File: src/rtl/uart_tx_arbiter_pkg.sv
// Shared definitions for the two-requester UART transmit arbiter:
// FSM state encoding, requester indices and the default owner-idle timeout.
// The optional owner-idle timeout is enabled by defining ARB_TIMEOUT_EN.
package uart_tx_arbiter_pkg;

  localparam logic [1:0] ST_IDLE  = 2'd0;
  localparam logic [1:0] ST_OWN0  = 2'd1;
  localparam logic [1:0] ST_OWN1  = 2'd2;
  localparam logic [1:0] ST_DRAIN = 2'd3;

  localparam logic REQ_IMG  = 1'b0;
  localparam logic REQ_STAT = 1'b1;

  localparam int TIMEOUT_CYCLES_DEFAULT = 4096;

  typedef enum logic [1:0] {
    IDLE  = ST_IDLE,
    OWN0  = ST_OWN0,
    OWN1  = ST_OWN1,
    DRAIN = ST_DRAIN
  } arb_state_e;

  // Ownership state that corresponds to a requester index
  function automatic arb_state_e own_state(input logic idx);
    own_state = (idx == REQ_STAT) ? OWN1 : OWN0;
  endfunction

endpackage

File: src/rtl/uart_arb_rr_pick.sv
// Combinational round-robin pick between the image and status requesters.
// On a tie the requester that did not own the UART last is chosen.
module uart_arb_rr_pick
  import uart_tx_arbiter_pkg::*;
(
  input  logic [1:0] req,
  input  logic       last_owner,
  output logic       valid,
  output logic       pick
);

  // Select the winning requester index from the request vector
  always_comb begin
    valid = |req;
    pick  = REQ_IMG;
    case (req)
      2'b01:   pick = REQ_IMG;
      2'b10:   pick = REQ_STAT;
      2'b11:   pick = ~last_owner;
      default: pick = REQ_IMG;
    endcase
  end

endmodule

File: src/rtl/uart_tx_arbiter.sv
// Arbiter sharing one UART transmitter between an image stream (requester 0)
// and status messages (requester 1). Grants, load strobe, enable, busy and
// the sticky error flag are registered outputs.
// Optional feature: define ARB_TIMEOUT_EN to release an owner that issues no
// load for TIMEOUT_CYCLES cycles.
module uart_tx_arbiter
  import uart_tx_arbiter_pkg::*;
#(
  parameter int TIMEOUT_CYCLES = TIMEOUT_CYCLES_DEFAULT
) (
  input  logic       clk,
  input  logic       rst_n,
  input  logic       r0_req,
  input  logic       r1_req,
  output logic       r0_gnt,
  output logic       r1_gnt,
  input  logic [7:0] r0_tx_data,
  input  logic [7:0] r1_tx_data,
  input  logic       r0_ld,
  input  logic       r1_ld,
  input  logic       r0_done,
  input  logic       r1_done,
  output logic       r0_tx_empty,
  output logic       r1_tx_empty,
  output logic [7:0] tx_data,
  output logic       ld_tx_data,
  output logic       tx_enable,
  input  logic       tx_empty,
  output logic       busy,
  output logic       err
);

  arb_state_e state_r, state_nxt_s;
  logic       last_owner_r, last_owner_nxt_s;
  logic       r0_gnt_r, r1_gnt_r, ld_tx_data_r, tx_enable_r, busy_r, err_r;
  logic [7:0] tx_data_r, load_data_s, own_data_s;
  logic       load_s, err_set_s, timeout_s;
  logic       in_own_s, own_idx_s, own_req_s, own_ld_s, own_done_s, foreign_ld_s;
  logic       pick_valid_s, pick_s;

  // The counter is 16 bits wide, so the timeout must fit in it
  if (TIMEOUT_CYCLES < 1 || TIMEOUT_CYCLES > 65535) begin : g_timeout_range
    $error("uart_tx_arbiter: TIMEOUT_CYCLES must be in 1..65535");
  end

  uart_arb_rr_pick u_rr_pick (
    .req        ({r1_req, r0_req}),
    .last_owner (last_owner_r),
    .valid      (pick_valid_s),
    .pick       (pick_s)
  );

  // Steer the current owner's signals; outside OWN states every ld is foreign
  always_comb begin
    in_own_s     = 1'b0;
    own_idx_s    = REQ_IMG;
    own_req_s    = 1'b0;
    own_ld_s     = 1'b0;
    own_done_s   = 1'b0;
    own_data_s   = 8'h00;
    foreign_ld_s = r0_ld | r1_ld;
    case (state_r)
      OWN0: begin
        in_own_s     = 1'b1;
        own_idx_s    = REQ_IMG;
        own_req_s    = r0_req;
        own_ld_s     = r0_ld;
        own_done_s   = r0_done;
        own_data_s   = r0_tx_data;
        foreign_ld_s = r1_ld;
      end
      OWN1: begin
        in_own_s     = 1'b1;
        own_idx_s    = REQ_STAT;
        own_req_s    = r1_req;
        own_ld_s     = r1_ld;
        own_done_s   = r1_done;
        own_data_s   = r1_tx_data;
        foreign_ld_s = r0_ld;
      end
      default: begin
        in_own_s = 1'b0;
      end
    endcase
  end

`ifdef ARB_TIMEOUT_EN
  localparam logic [15:0] IDLE_LAST = 16'(TIMEOUT_CYCLES - 1);
  logic [15:0] idle_cnt_r;

  // Count owner cycles without a load; restart on accepted load or outside OWN
  always_ff @(posedge clk or negedge rst_n) begin
    if (!rst_n) begin
      idle_cnt_r <= 16'd0;
    end else if (!in_own_s || (own_ld_s && tx_empty)) begin
      idle_cnt_r <= 16'd0;
    end else if (!own_ld_s) begin
      idle_cnt_r <= idle_cnt_r + 16'd1;
    end else begin
      idle_cnt_r <= idle_cnt_r;
    end
  end

  assign timeout_s = in_own_s && !own_ld_s && (idle_cnt_r == IDLE_LAST);
`else
  assign timeout_s = 1'b0;
`endif

  // Next-state, byte-load and error-event decode
  always_comb begin
    state_nxt_s      = state_r;
    last_owner_nxt_s = last_owner_r;
    load_s           = 1'b0;
    load_data_s      = tx_data_r;
    err_set_s        = foreign_ld_s | timeout_s;
    case (state_r)
      IDLE: begin
        if (pick_valid_s) begin
          state_nxt_s = own_state(pick_s);
        end else begin
          state_nxt_s = IDLE;
        end
      end
      OWN0, OWN1: begin
        if (own_ld_s && tx_empty) begin
          load_s      = 1'b1;
          load_data_s = own_data_s;
        end else if (own_ld_s) begin
          err_set_s   = 1'b1;
        end else begin
          load_s      = 1'b0;
        end
        if (own_done_s || !own_req_s || timeout_s) begin
          state_nxt_s      = DRAIN;
          last_owner_nxt_s = own_idx_s;
        end else begin
          state_nxt_s      = state_r;
        end
      end
      DRAIN: begin
        if (tx_empty && !ld_tx_data_r) begin
          state_nxt_s = IDLE;
        end else begin
          state_nxt_s = DRAIN;
        end
      end
      default: begin
        state_nxt_s = IDLE;
      end
    endcase
  end

  // State, round-robin history and registered outputs
  always_ff @(posedge clk or negedge rst_n) begin
    if (!rst_n) begin
      state_r      <= IDLE;
      last_owner_r <= REQ_STAT;
      r0_gnt_r     <= 1'b0;
      r1_gnt_r     <= 1'b0;
      tx_enable_r  <= 1'b0;
      busy_r       <= 1'b0;
      ld_tx_data_r <= 1'b0;
      tx_data_r    <= 8'h00;
      err_r        <= 1'b0;
    end else begin
      state_r      <= state_nxt_s;
      last_owner_r <= last_owner_nxt_s;
      r0_gnt_r     <= (state_nxt_s == OWN0);
      r1_gnt_r     <= (state_nxt_s == OWN1);
      tx_enable_r  <= (state_nxt_s != IDLE);
      busy_r       <= (state_nxt_s != IDLE);
      ld_tx_data_r <= load_s;
      tx_data_r    <= load_data_s;
      err_r        <= err_r | err_set_s;
    end
  end

  assign r0_gnt      = r0_gnt_r;
  assign r1_gnt      = r1_gnt_r;
  assign tx_enable   = tx_enable_r;
  assign busy        = busy_r;
  assign ld_tx_data  = ld_tx_data_r;
  assign tx_data     = tx_data_r;
  assign err         = err_r;
  assign r0_tx_empty = tx_empty & (state_r == OWN0);
  assign r1_tx_empty = tx_empty & (state_r == OWN1);

endmodule

File: config.mk
export PLATFORM = ihp-sg13g2
export DESIGN_NAME = uart_tx_arbiter
export DESIGN_NICKNAME = d
export VERILOG_FILES = /design/src/rtl/uart_tx_arbiter_pkg.sv /design/src/rtl/uart_arb_rr_pick.sv /design/src/rtl/uart_tx_arbiter.sv
export SDC_FILE = /design/constraint.sdc
export NUM_CORES = 1
export LEC_CHECK = 0
export BUFFER_PORTS_ARGS = -buffer_cell sg13g2_buf_4
export CAP_MARGIN = 25
export CORE_AREA = 20 20 83 86
export CTS_CLUSTER_SIZE = 8
export DETAILED_ROUTE_END_ITERATION = 10
export DIE_AREA = 0 0 103 106
export HOLD_SLACK_MARGIN = 0.05
export PLACE_DENSITY = 0.71
export SLEW_MARGIN = 20
export SYNTH_ARGS = -nofsm -noshare
export SYNTH_HDL_FRONTEND = slang
export SYNTH_SLANG_ARGS = --single-unit
File: constraint.sdc
create_clock -name clk -period 0.8 [get_ports clk]
set_input_delay 0.04 -clock clk [delete_from_list [all_inputs] [get_ports clk]]
set_output_delay 0.04 -clock clk [all_outputs]
set_load 0.01 [all_outputs]
**Word level (Yosys, flattened, before mapping)**

Index checks and enable logic that the tools add are counted.

- Bits in registers: 16
- Bits in latches: 0
- Memories kept: 0
- Output and inout bits: 16
- RAM bits: 0
- Input bits: 25
- ROM bits: 0
- Logic and storage cells: 48

- Div/mod/pow operators: 0
- Mux-type cells: 17
- Shift-type cells: 0
- Multipliers: 0
- Order comparisons: 0
- Bitwise gates (word level): 5
- Add/subtract/negate cells: 0
- Equal/unequal tests: 7
- Reductions and logical operators: 11

Operator list:

| operator | number |
|---|---|
| 8-bit case mux with 2 select lines | 1 |
| 2-bit == test (second input constant) | 5 |
| 1-bit case mux with 2 select lines | 5 |
| 2-bit two-way mux | 4 |
| 1-bit two-way mux | 6 |
| 2-bit case mux with 3 select lines | 1 |
| 2-bit by 1-bit == test with 1-bit output (second input constant) | 2 |
| 2-bit AND reduction | 2 |
| 2-bit OR reduction | 2 |
| 1-bit bitwise AND | 2 |
| 1-bit logical AND | 2 |
| 1-bit zero test | 2 |
| 2-bit zero test | 1 |
| 1-bit OR | 2 |
| 2-bit nonzero test | 1 |
| 1-bit logical OR | 1 |
| 1-bit NOT | 1 |

**Longest topological paths before layout**

Gate-level depths: netlist (run 1).

- Word-level depth: 7
- Mapped depth: 5
- Depth with buffers taken out: 4

**By module**

Synthesis (run 1) repeated with hierarchy kept, for this count alone.

- Cells, all modules: 94
- Area total of the unflattened synthesis: 1605.7 µm²

By module, submodules not included:

| module | area an instance (µm²) | cells an instance | times used |
|---|---|---|---|
| uart_tx_arbiter | 1582.1 | 91 | 1 |
| uart_arb_rr_pick | 23.6 | 3 | 1 |

**Least setup slack after synthesis (run 1)**

Ideal clock, no wire load.

- Path kind: flip-flop to flip-flop
- Start: register state_r[1]
- End: register tx_data_r[0] (netlist: tx_data[0])
- Buffers on the path: 1
- Data required time: 0.678 ns
- Slack: -0.073 ns
- Arrival time: 0.751 ns
- Stages on the path, launching flop included: 6
- Cell sequence: dfrbpq_1 > nor2b_2 > a22oi_1 > nor2b_2 > buf_8 > mux2_1

- Cells in the longest elaborated chain, start to end: 4
- Elaborated cells between the ends (all ways): 7
- Classes of those cells: 2 x eq/ne; 2 x mux; 3 x reduce/logical

Ends and longest elaborated chain:

| element | RTL line | RTL |
|---|---|---|
| start: declaration | uart_tx_arbiter.sv:33 | `arb_state_e state_r, state_nxt_s;` |
| start signal: assignment | uart_tx_arbiter.sv:166 | `state_r <= state_nxt_s;` |
| 2-bit == test / 2-bit by 1-bit == test with 1-bit output (equally long branches) | uart_tx_arbiter.sv:62, uart_tx_arbiter.sv:116 |  |
| 1-bit case mux with 2 select lines | uart_tx_arbiter.sv:62 | `case (state_r)` |
| 1-bit logical AND | uart_tx_arbiter.sv:125 | `if (own_ld_s && tx_empty) begin` |
| 2-bit AND reduction (no line) | -- |  |
| end signal: assignment | uart_tx_arbiter.sv:173 | `tx_data_r <= load_data_s;` |
| end: declaration | uart_tx_arbiter.sv:36 | `logic [7:0] tx_data_r, load_data_s, own_data_s;` |

Parallel ways exist; a longest one is shown, timed or not.
A chain may end at the register's enable or synchronous reset.

**Worst setup path in the final report (run 1)**

- Start: register state_r[0]
- End: register r1_gnt_r (netlist: r1_gnt)

- Cells in the longest elaborated chain, start to end: 7
- Elaborated cells between the ends (all ways): 12
- Classes of those cells: 4 x eq/ne; 4 x mux; 4 x reduce/logical

Ends and longest elaborated chain:

| element | RTL line | RTL |
|---|---|---|
| 2-bit == test / 2-bit by 1-bit == test with 1-bit output (equally long branches) | uart_tx_arbiter.sv:62, uart_tx_arbiter.sv:116 |  |
| 1-bit case mux with 2 select lines | uart_tx_arbiter.sv:62 |  |
| 1-bit zero test | uart_tx_arbiter.sv:133 | `if (own_done_s \|\| !own_req_s \|\| timeout_s) begin` |
| 1-bit logical OR | uart_tx_arbiter.sv:133 |  |
| 2-bit two-way mux | uart_tx_arbiter.sv:133 |  |
| 2-bit case mux with 3 select lines (*) | uart_tx_arbiter.sv:116 | `case (state_r)` |
| named net state_nxt_s[1] | uart_tx_arbiter.sv:33 |  |
| 2-bit == test (*) | uart_tx_arbiter.sv:169 | `r1_gnt_r <= (state_nxt_s == OWN1);` |
| end signal: assignment | uart_tx_arbiter.sv:169 |  |
| end: declaration | uart_tx_arbiter.sv:35 | `logic r0_gnt_r, r1_gnt_r, ld_tx_data_r, tx_enable_r, busy_r, err_r;` |

The timed path passes the listed nets; every way through them passes the cells marked *.

==> results.md, run 1 <==
- The flow ran to the end, but the final reports show violations.
- The final reports fail on setup timing.
- The class of the worst hold path is input pin to flip-flop.
- The cell area reported after detailed placement is 0.00208 sq mm.
- The biggest area contributor in the post-synthesis netlist is dfrbpq_1.
- The design received a total of 0 well taps at floorplan.
- The critical path data required time is 870 ps.
- The slowest stage of the critical path is the dfrbpq_2 cell.
- By area the synthesized netlist is led by dfrbpq_1 (56%), mux2_1 (10%), a22oi_1 (8.5%).
- Setup violations remaining at the end of the flow were counted as 14.
- Dividing the detail-routed via count by the number of cells gives 5.16.
- In the synthesized netlist, the number of instances is 74.
- The length of routed Metal3 wiring is 1.64 mm.
- The category of the worst setup path capture point is a flip-flop.
- The count of unresolved DRC violations after routing is 0.
- Among the stages of the critical path, the cell type that occurs most often is nor2b_2.
- The ratio of total power to cell area is 1540 mW/mm^2.
- The number of placed cells counting well taps is 127.
- The master cell of the clock root buffer is buf_2.
- After synthesis, the largest area contributor takes up 56.0% of total cell area.
- The number of sinks driven by the clock tree is 16.
- The kind of start point of the critical path is a flip-flop.
- TritonCTS built the clock tree.
- Based on the critical path, the design can be clocked at up to around 1.1 GHz.
- The row count is 16.
- The netlist area before placement is 0.00140 sq mm.
- No sink is reached through more buffers than the 2 on the longest clock path.
- The die covers between 0.01 and 0.015 sq mm.
- The weighted congestion reported at the end of routability-driven placement is 0.576.
- Wire segments on Metal4 add up to 29 um in the final route.
- In this run the static leakage power is about 110 nW.
- The detailed placement HPWL is 2.72 mm.
- The total via count after detailed routing is 723.
- The worst stage delay on the critical path is ~210 ps.
- The number of violations reported at the end of detailed-routing iteration 0 is 22.
- The critical path goes through nor2b_2, buf_2, a22oi_1, o21ai_1, nor2b_2.
- After layout, the worst path uses 109% of the clock period.
- The routed design has about 3.3 mm of wire.
- Setup repair after global routing could not meet its margin everywhere.
- The core area is 0.00377 sq mm.
- The clock transition at the register clock pins on the worst setup and hold paths after CTS is 50 ps.
- The worst endpoint data arrival time is about 940 ps.
- The number of buffer and inverter instances along the worst setup path is 1.
- Of the cells placed in the final design, the portion with a size suffix greater than 1 is 45.0%.
- Measured against its own limit, the worst slew margin works out to 91.9%.
- The critical path is of the flip-flop to flip-flop type.
- For this run, the detailed router's first-pass iteration total came to 4.
- The synthesized net count is 99.
- The sequential element share of the synthesized area is 56.0%.
- After synthesis, the most frequently instantiated cells are dfrbpq_1 (16), a22oi_1 (11), inv_1 (10).
- The worst clock skew is roughly 3.4 ps.
- Across every metal layer, demand over resource in global routing totals around 4.7%.
- The final standard cell count with taps included and fillers excluded is 140.
- The final-stage net count is 165.
- Cells fill about three fifths of the core in the end.
- CTS built an H-tree with a depth of 2.
- The finished cells cover between 0.002 and 0.0025 sq mm.
- In the synthesized netlist the dominant register cell turns out to be dfrbpq_1.
- The post-route worst setup slack is -71.1 ps.
- After synthesis, the mean cell area works out to roughly 19 sq um.
- For this design the top-level I/O count stands at 41.
- After detailed routing, the average wire length per cell comes to 23.7 um.
- The floorplan step set the die height to 106 um.
- Counting flops and latches in the post-synthesis netlist gives 16.
- The effective utilization at floorplan is 37.1%.
- From synthesis to final layout, the design area changed by 60.7%.
- After filler insertion, the fill cell instance count of the layout stands at 199.
- Power comes to 0.00346 W.
- The number of antenna violations at the first check in global routing is 0.
- The post-route Metal2 wirelength is 1.64 mm.
- In this run the worst path has a maximum fanout of 4.
- In this run, distinct cell masters in the synthesized netlist total 16.
- Entering global routing, the biggest net connects 9 pins.
- The clock network latency to the later pin of the worst-skew pair is 190 ps.
- The number of global-route vias before repair came to 765.
- The hold violation total from the final report is 0.
- The most common cell in the synthesized netlist is dfrbpq_1.
- The final-report max-slew violation count came to 0.
- At the pin with the least slew margin, the transition time is between 200 and 250 ps.
- Buffers inserted during clock tree synthesis total 5.
- Max-cap violations in this run came to 0.
- The global-route wire length before repair is 5.21 mm.
- The die width is 103 um.
- The number of I/O port buffers is 40.
- After layout, the minimum clock period comes to 871 ps.
- The count of antenna diodes in the layout is 0.
- The family with the most delay on the worst path is simple AND/OR/NAND/NOR gates.
- The post-detailed-route count of antenna-violating nets is 0.
- Across the VDD grid, the largest voltage drop is roughly 0.013 V.
- The max-fanout violation count is 0.
- For this run the aggregate overflow at the end of global routing stands at 0.
- For this run, the number of Yosys warnings is 1.
[cells in the final DEF, fill, tap and decap left out, types with 5 or more instances in the layout]
master    count
a22oi_1      11
buf_1        14
buf_2        10
buf_4        40
dfrbpq_1     14
inv_1        10
mux2_1        8
nor2b_2       5
o21ai_1       5
[tightest hold or removal path, delay by kind of cell]
| kind | cells | cell delay [ps] |
|---|---|---|
| AO/OA/AOI/OAI | 1 | 70 |
| buffers and inverters | 1 | 60 |
| AND/OR/NAND/NOR | 1 | 50 |
[final cells by class]
class	count	area [sq um]	area share (%)
Clock buffer	7	59.9	2.66
Inverter	10	54.4	2.42
Sequential cell	16	787	35.0
Multi-Input combinational cell	44	513	22.8
Timing Repair Buffer	63	833	37.0
[layer usage]
layer | vias up | share of wire, % | track usage [%]
Metal1 | 396 | - | -
Metal5 | - | 0 | 0
Metal3 | 8 | 50 | 8.10
Metal4 | 0 | 0.87 | 0
Metal2 | 319 | 50 | 11.0
[through the flow]
stage	hold WS [ps]	setup TNS [ps]	setup slack, ps
finish	74.7	-617	-71.1
global route	56.8	-1330	-112
CTS	66.4	-518	-51.9
detailed placement	226	-412	-60.9
global placement	220	-232	-37.7
floorplan	137	-269	-33.6
[path summary, 6_finish.rpt]
path / startpoint / endpoint / slack, ps / cells after the start
setup reg to reg: state_r[0]$_DFF_PN0_ / r1_gnt$_DFF_PN0_ / -70 / 5
max in group asynchronous: rst_n / tx_data[3]$_DFFE_PN0P_ / 120 / 3
setup / recovery: state_r[0]$_DFF_PN0_ / r1_gnt$_DFF_PN0_ / -70 / 5
hold / removal: r1_ld / ld_tx_data$_DFF_PN0_ / 70 / 3
hold reg to reg: err$_DFF_PN0_ / err$_DFF_PN0_ / 310 / 2
min in group asynchronous: rst_n / tx_data[0]$_DFFE_PN0P_ / 410 / 2
[power by group]
| group | switching [W] | internal [W] |
|---|---|---|
| clock | 0.000177 | 0.000151 |
| combinational | 0.000565 | 0.000889 |
| sequential | 0.000122 | 0.00155 |
[logic make-up (layout without fill, tap and decap cells)]
| kind of cell | after synthesis | count (layout) | synth area share (%) |
|---|---|---|---|
| flip-flops | 16 | 16 | 56.0 |
| AO/OA/AOI/OAI | 19 | 19 | 13.7 |
| buffers and inverters | 14 | 80 | 8.43 |
| multiplexers | 8 | 8 | 10.4 |
| AND/OR/NAND/NOR | 17 | 17 | 11.4 |
[flip-flops by register name (all words and copies together), names as in the netlist]
name and flops:
r0_gnt 1, state_r 2, busy 1, last_owner_r 1
tx_data 8, ld_tx_data 1, err 1, r1_gnt 1
[repair_timing]
action	4_1_cts	5_1_grt
hold buffers	3	0
setup buffers	3	1
gates resized for setup	2	8
pin swaps	2	3
endpoints found under the setup margin	14	16
hold endpoints to repair	4	0
Note: power is estimated with default switching activity, not from simulation.
==> run 2: changes to the inputs <==
PLACE_DENSITY = 0.77   (was 0.71)
SYNTH_HIERARCHICAL = 1   (was unset)
==> results.md, run 2 <==
- The average instance in the mapped netlist occupies 17.1 sq um.
- The setup path with the least slack is of type flip-flop to flip-flop.
- The highest clock rate is 1.15 GHz.
- In this run the worst path has a maximum fanout of 8.
- In the final routing, the length of wire on Metal2 measures just under 2 mm.
- The maximum resistive drop on vdd is 0.0148 V.
- The switching power summed over all nets is 0.000794 W.
- Metal2 is the most crowded layer.
- The final-report setup violation count is 10.
- Of the cells placed in the final design, the portion with a size suffix greater than 1 is 40.0%.
- The worst-case headroom to the max-slew limit is about 95%.
- Walking the worst path, the cells encountered are buf_1, nand3b_1, a21oi_2, buf_8, mux2_1.
- Per report_power, the combinational group accounts for a little over two fifths of the total.
- The top-area cell type share of the netlist area is 48.8%.
- The first global-routing pass estimated 5.66 mm of wire.
- The post-route minimum period is 867 ps.
- Synthesis produced a netlist with a net count of 119.
- During placement, the flow inserted port buffers numbering 40.
- The fraction of synthesized cell area in xor and xnor cells is 0%.
- The clock transition at the register clock pins on the worst setup and hold paths after CTS is 50 ps.
- The count of synthesis-stage warnings from yosys is 4.
- Data on the critical path is required at its endpoint by 860 ps.
- The final critical path takes up 108% of the cycle.
- In this design, the stage delay of the slowest critical-path cell is 200 ps.
- The number of tapcells is 0.
- The I/O pin count is 41.
- The row count is 16.
- The flip-flop and latch count after synthesis is 16.
- The number of violations reported at the end of detailed-routing iteration 0 is 86.
- The number of optimization iterations in the first detailed-route pass is 4.
- Across all setup checks in the final design, the least slack found is -66.7 ps.
- The run finished, with violations left.
- The biggest area consumer among synthesized cells is dfrbpq_1.
- The fraction of power spent switching nets is 25.7%.
- Measured along the x axis, the die boundary spans approximately 100 um.
- The portion of synthesized area spent on multiplexers is between 10% and 20%.
- Setup total negative slack on the finished layout was measured at -594 ps.
- STA classifies the critical path endpoint as a flip-flop.
- Wire segments on Metal3 add up to 1.62 mm in the final route.
- The fill cell total of the finished layout is 185.
- The final reports fail on setup timing.
- The leading cell type by number of instances after synthesis is dfrbpq_1.
- The final-stage net count is between 150 and 200.
- The internal portion of the total power is 0.00230 W.
- The synthesized instance count is 94.
- By count the netlist is led by dfrbpq_1 (16), inv_1 (14), nand3b_1 (12).
- The number of cell instances on the worst register-to-register path is 5.
- At the pin with the least slew margin, the transition time is 137 ps.
- The number of distinct library cell variants in the gate-level netlist after synthesis is 17.
- The max-fanout violation count was 0.
- In this run the power density over the cells is roughly 1300 mW/mm^2.
- The synthesized netlist devotes 12.8% of its cell area to compound gates.
- The worst clock skew is 4.69 ps.
- The standard cell with the maximum stage delay on the critical path is dfrbpq_2.
- Relative to the synthesized area, the layout overhead comes to 45.8%.
- In this run the clock root is driven by a buf_2.
- Of the total power, registers draw 49.0%.
- The synthesized netlist devotes between 10% and 20% of its cell area to simple gates.
- The number of antenna violations at the first check in global routing is 0.
- 0 antenna diodes ended up in the layout.
- The sequential element share of the synthesized area is 48.8%.
- Global routing used 7.50% of the available Metal3 tracks.
- In this run the vertical extent of the chip is 106 um.
- The number of global-route vias before repair came to 889.
- The maximum level of the CTS H-tree is 2.
- The clock network latency to the later pin of the worst-skew pair is 180 ps.
- The post-place setup slack is -63.7 ps.
- The total via count after detailed routing is 825.
- After detailed routing, the average wire length per cell comes to 24.4 um.
- The mapped netlist covers 0.00161 sq mm.
- TritonCTS built the clock tree.
- For this run, global-route usage on Metal4 was measured as 0%.
- In the synthesized netlist the dominant register cell turns out to be dfrbpq_1.
- The number of buffer and inverter instances along the worst setup path is 2.
- The weighted congestion reported at the end of routability-driven placement is 0.544.
- The floorplan step defined a die boundary enclosing 0.0109 sq mm.
- The post-detailed-route count of antenna-violating nets is 0.
- In this design, the largest share of critical-path delay is due to flip-flops.
- The sum of Metal4 wire segment lengths after detailed routing is around 60 um.
- The overall track demand over capacity in global routing is 4.89%.
- TritonCTS created 5 clock buffers.
- The final layout contains routed wiring with a total length of 3.66 mm.
- In the layout the commonest cells are buf_4 (40), dfrbpq_1 (14), inv_1 (13).
- After synthesis, the largest family of logic cells by area is simple AND/OR/NAND/NOR gates.
- The count of maximum capacitance violations is 0.
- The final-report max-slew violation count came to 0.
- Setup repair after global routing could not meet its margin everywhere.
- STA classifies the critical path startpoint as a flip-flop.
- The hold violation total from the final report came to 0.
- By area the synthesized netlist is led by dfrbpq_1 (49%), mux2_1 (10%), nand3b_1 (9.5%).
- The worst endpoint data arrival time is 930 ps.
- Along the worst hold path, the cell count comes to 3.
- Once the floorplan was initialized, standard cells occupied 42.5% of the core.
- The Metal2 track utilization from global routing is 12.9%.
- The clock group share of total power is 9.3%.
- The sum of internal, switching and leakage power is 0.00309 W.
- The core region is 0.00377 sq mm.
- The maximum number of pins on one net before global-route repair is 9.
- Leaving out fill and tap cells, the most frequent cell in the layout is buf_4.
- Once detailed placement completed, the half-perimeter wirelength came to 2.99 mm.
- Counting along the longest clock path gives a buffer depth of 2.
- In the routed design, unresolved DRC markers number 0.
- The via count normalized by instance count is between 5 and 6.
- The clock drives 16 sinks.
- The flip-flop count of the largest register after layout is 8.
- After global routing the overflow that remains totals 0.
- The count of cell instances traversed by the critical path is 5.
- The class of the worst hold path is input pin to flip-flop.
- The leakage power is 111 nW.
## run 2: worst paths after layout
check                                     start                     end  slack (ps)
min                                       r0_ld           err$_DFF_PN0_          60
max reg2reg                state_r[1]$_DFF_PN0_  tx_data[1]$_DFFE_PN0P_         -70
min in group asynchronous                 rst_n          busy$_DFF_PN0_         420
max                        state_r[1]$_DFF_PN0_  tx_data[1]$_DFFE_PN0P_         -70
max in group asynchronous                 rst_n  tx_data[5]$_DFFE_PN0P_         170
min reg2reg                       err$_DFF_PN0_           err$_DFF_PN0_         310
## run 2: tightest hold or removal path: stages
cell and delay [ps]:
buf_4 60, o21ai_1 40, nand3b_1 60
## run 2: cell families after synthesis
family | after synthesis
buf+inv | 21
simple gates | 27
mux | 9
flops | 16
compound gates | 21
## run 2: per-layer routing
layer	vias to the layer above	part of all wire, %
Metal3	22	44
Metal1	434	-
Metal5	-	0
Metal4	0	1.6
Metal2	369	54
## run 2: timing repair
item	4_1_cts	5_1_grt
gates resized for setup	3	8
endpoints found under the setup margin	11	17
pin swaps	1	2
setup buffers	3	0
endpoints found under the hold margin	3	0
hold buffers	1	0
## run 2: cell type report
class / instances / area [sq um] / area share (%)
multi-input cells: 57 / 650 / 27.8
clock buffers: 5 / 45.4 / 1.94
inverters: 14 / 78.0 / 3.33
repair buffers: 58 / 780 / 33.3
flip-flops and latches: 16 / 787 / 33.6
## run 2: metrics by stage
stage	instances	hold WS, ps	utilization [%]	area [sq um]
6_report	150	59.7	62.0	2340
5_1_grt	150	50.7	62.0	2340
4_1_cts	151	53.3	61.1	2300
3_5_place_dp	142	233	58.7	2210
3_3_place_gp	142	233	58.7	2210
2_1_floorplan	94	137	-	1610
## run 2: power by group through the flow
stage	registers, W	logic (W)	clock network [W]
after floorplan	0.00153	0.000688	0
after global placement	0.00152	0.00113	0
after detailed placement	0.00152	0.00116	0
after CTS	0.00152	0.00119	0.000296
after global routing	0.00153	0.00140	0.000325
final	0.00152	0.00129	0.000287
==> run 3: changes to the inputs <==
CORE_AREA = unset   (was 20 20 83 86)
CORE_MARGIN = 20   (was unset)
CORE_UTILIZATION = 40   (was unset)
CTS_BUF_LIST = sg13g2_buf_2   (was unset)
DIE_AREA = unset   (was 0 0 103 106)
PLACE_DENSITY = 0.73   (was 0.77)
clock period = 0.85 ns   (was 0.8 ns; I/O delays follow)
==> results.md, run 3 (same netlist as run 2, synthesis figures left out) <==
- The master cell of the clock root buffer is buf_2.
- The global-route wire length before repair is 5.39 mm.
- The count of buffers added on input and output ports is 40.
- The clock passes through at most 2 buffers.
- The share of total power in sequential cells is about 50%.
- Leaving out fill and tap cells, the most frequent cells in the layout are buf_4 (41), inv_1 (14), dfrbpq_1 (14).
- The row count is 16.
- Timing would allow up to 1.20 GHz.
- The detail route stage leaves a number of antenna-violating nets equal to 0.
- After detailed routing, the average wire length per cell comes to 23.7 um.
- Setup repair after global routing could not meet its margin everywhere.
- The weighted congestion reported at the end of routability-driven placement is 0.531.
- Power spread over the standard cell area amounts to between 1000 and 1500 mW/mm^2.
- After global routing the overflow that remains totals 0.
- The max-fanout violation count was 0.
- At the worst endpoint, the arrival time is 790 ps.
- The worst pin sits at a relative slew slack of 90.4%.
- The detailed placement HPWL is 3.03 mm.
- The clock reaches the later pin of the worst-skew pair after 180 ps.
- Of the available clock period, the critical path in the final layout requires 97.8%.
- TritonCTS built the clock tree.
- The routed design could run at a clock period as short as 832 ps.
- The most frequent standard cell in the layout excluding fill and tap cells is buf_4.
- The worst setup path is launched from a flip-flop.
- STA classifies the critical path endpoint as an output pin.
- The count of maximum capacitance violations is 0.
- The die footprint is 0.0107 sq mm.
- Using the TritonRoute via totals, the vias-per-cell ratio works out to 5.10.
- After the last flow step, the layout net total stands at 176.
- The number of buffers created by CTS is 5.
- The final standard cell count with taps included and fillers excluded is 149.
- The number of sinks driven by the clock tree is 16.
- The total via count after detailed routing is 760.
- Relative to the synthesized area, the layout overhead comes to 46.1%.
- For this block, the initial DRC count from the detailed router was 44.
- Across all hold checks on the routed design, the worst slack comes to around 66 ps.
- The type of the worst setup path is flip-flop to output pin.
- Setup violations remaining at the end of the flow were counted as 0.
- The die width is 103 um.
- The run finished with clean final reports.
- The actual transition at the worst max-transition pin is 241 ps.
- The number of global-route vias before repair was 789.
- The maximum level of the CTS H-tree is 2.
- The floorplan step set the die height to between 100 and 150 um.
- Clock-pin slew was measured on the worst setup and hold paths at 50 ps.
- The maximum number of pins on one net before global-route repair is 9.
- In this run the count of I/O pins placed on the die edge is 41.
- The post-route netlist has 38.3% of its cells at a drive strength greater than 1.
- Combinational logic is responsible for roughly two fifths of the overall power.
- The count of unresolved DRC violations after routing is 0.
- On the critical path, the stage with the largest delay is an instance of dfrbpq_2.
- The repair_antennas step left the layout with diodes totalling 0.
- The hold violation total from the final report is 0.
- The clock group share of total power is a little under a tenth.
- Wires add up to approximately 3.5 mm.
- Walking the worst path, the cells encountered are buf_8, nand2b_1, buf_2, nor2_2, buf_8.
- The most frequent cell on the critical path is buf_8.
- Across the placement rows, the number of tap cells is 0.
- The largest fanout on the critical path is 4.
- The number of antenna violations at the first check in global routing is 0.
- Once placement completed, the tool counted placed cells totaling 138.
- The overall track demand over capacity in global routing is 4.85%.
- The region available for standard cell placement spans 0.00380 sq mm.
- The maximum resistive drop on vdd is 0.0182 V.
- In this run the power spent charging and discharging nets is 0.000715 W.
- The worst clock skew is 4.23 ps.
- In this design, the stage delay of the slowest critical-path cell is ~210 ps.
- The final-report max-slew violation count is 0.
- The path class of the tightest hold or removal check is input pin to flip-flop.
- The leakage power is about 110 nW.
- The effective utilization at floorplan is between 40% and 50%.
- The number of optimization iterations in the first detailed-route pass is 4.
- The fraction of power spent switching nets is 24.7%.
- The fill cell total of the finished layout is approximately 200.
- The internal power of the cells totals roughly 0.0022 W.
- The register with the most flip-flops in the layout has 8 of them.
- For the worst setup path, the data required time is between 800 and 900 ps.
run 3: layout make-up:
cell class	count	area [sq um]	area share (%)
clock buffer	5	45.4	1.93
inverter	14	76.2	3.25
multi-input combinational	57	648	27.6
sequential	16	787	33.6
timing repair buffer	57	789	33.6
run 3: timing repair:
action,CTS,global route
setup endpoints to repair,9,10
hold buffers,1,0
setup buffers,1,4
pin swaps,0,1
endpoints found under the hold margin,1,0
gates resized for setup,6,4
run 3: metal layers:
metal / vias to the layer above / track usage, % / wire (um)
Metal1: 432 / - / -
Metal2: 314 / 13.8 / 2120
Metal4: 0 / 0 / 58
Metal5: - / 0 / 0
Metal3: 14 / 6.55 / 1350
run 3: power groups by stage:
stage	Sequential, W	Combinational (W)	Clock, W
2_1_floorplan	0.00144	0.000648	0
3_3_place_gp	0.00143	0.00103	0
3_5_place_dp	0.00144	0.00106	0
4_1_cts	0.00143	0.00111	0.000278
5_1_grt	0.00146	0.00128	0.000307
6_report	0.00143	0.00119	0.000268
run 3: final timing paths:
check / depth (start not counted) / from / slack, ps / end
min in group asynchronous: 2 / rst_n / 280 / err$_DFF_PN0_
max in group asynchronous: 2 / rst_n / 520 / tx_data[0]$_DFFE_PN0P_
max: 5 / state_r[1]$_DFF_PN0_ / 20 / r0_tx_empty
min: 3 / r1_ld / 70 / err$_DFF_PN0_
max reg2reg: 4 / state_r[1]$_DFF_PN0_ / 30 / tx_data[6]$_DFFE_PN0P_
min reg2reg: 1 / err$_DFF_PN0_ / 310 / err$_DFF_PN0_
run 3: critical path, delay by kind of cell, from the launching register on:
family	cells	cell delay (ps)
buffers and inverters	3	250
AND/OR/NAND/NOR	2	150
flip-flops	1	210
run 3: stage by stage:
stage                     total power [W]  instance area [sq um]  setup TNS, ps  setup slack (ps)  utilization, %
after global routing              0.00304                   2350           -108             -41.1            61.7
final                             0.00289                   2350              0              18.4            61.7
after CTS                         0.00283                   2280              0              4.11            60.1
after detailed placement          0.00250                   2190           -349             -52.0            57.6
after floorplan                   0.00209                   1610              0              36.8               -
after global placement            0.00246                   2190              0              9.22            57.6
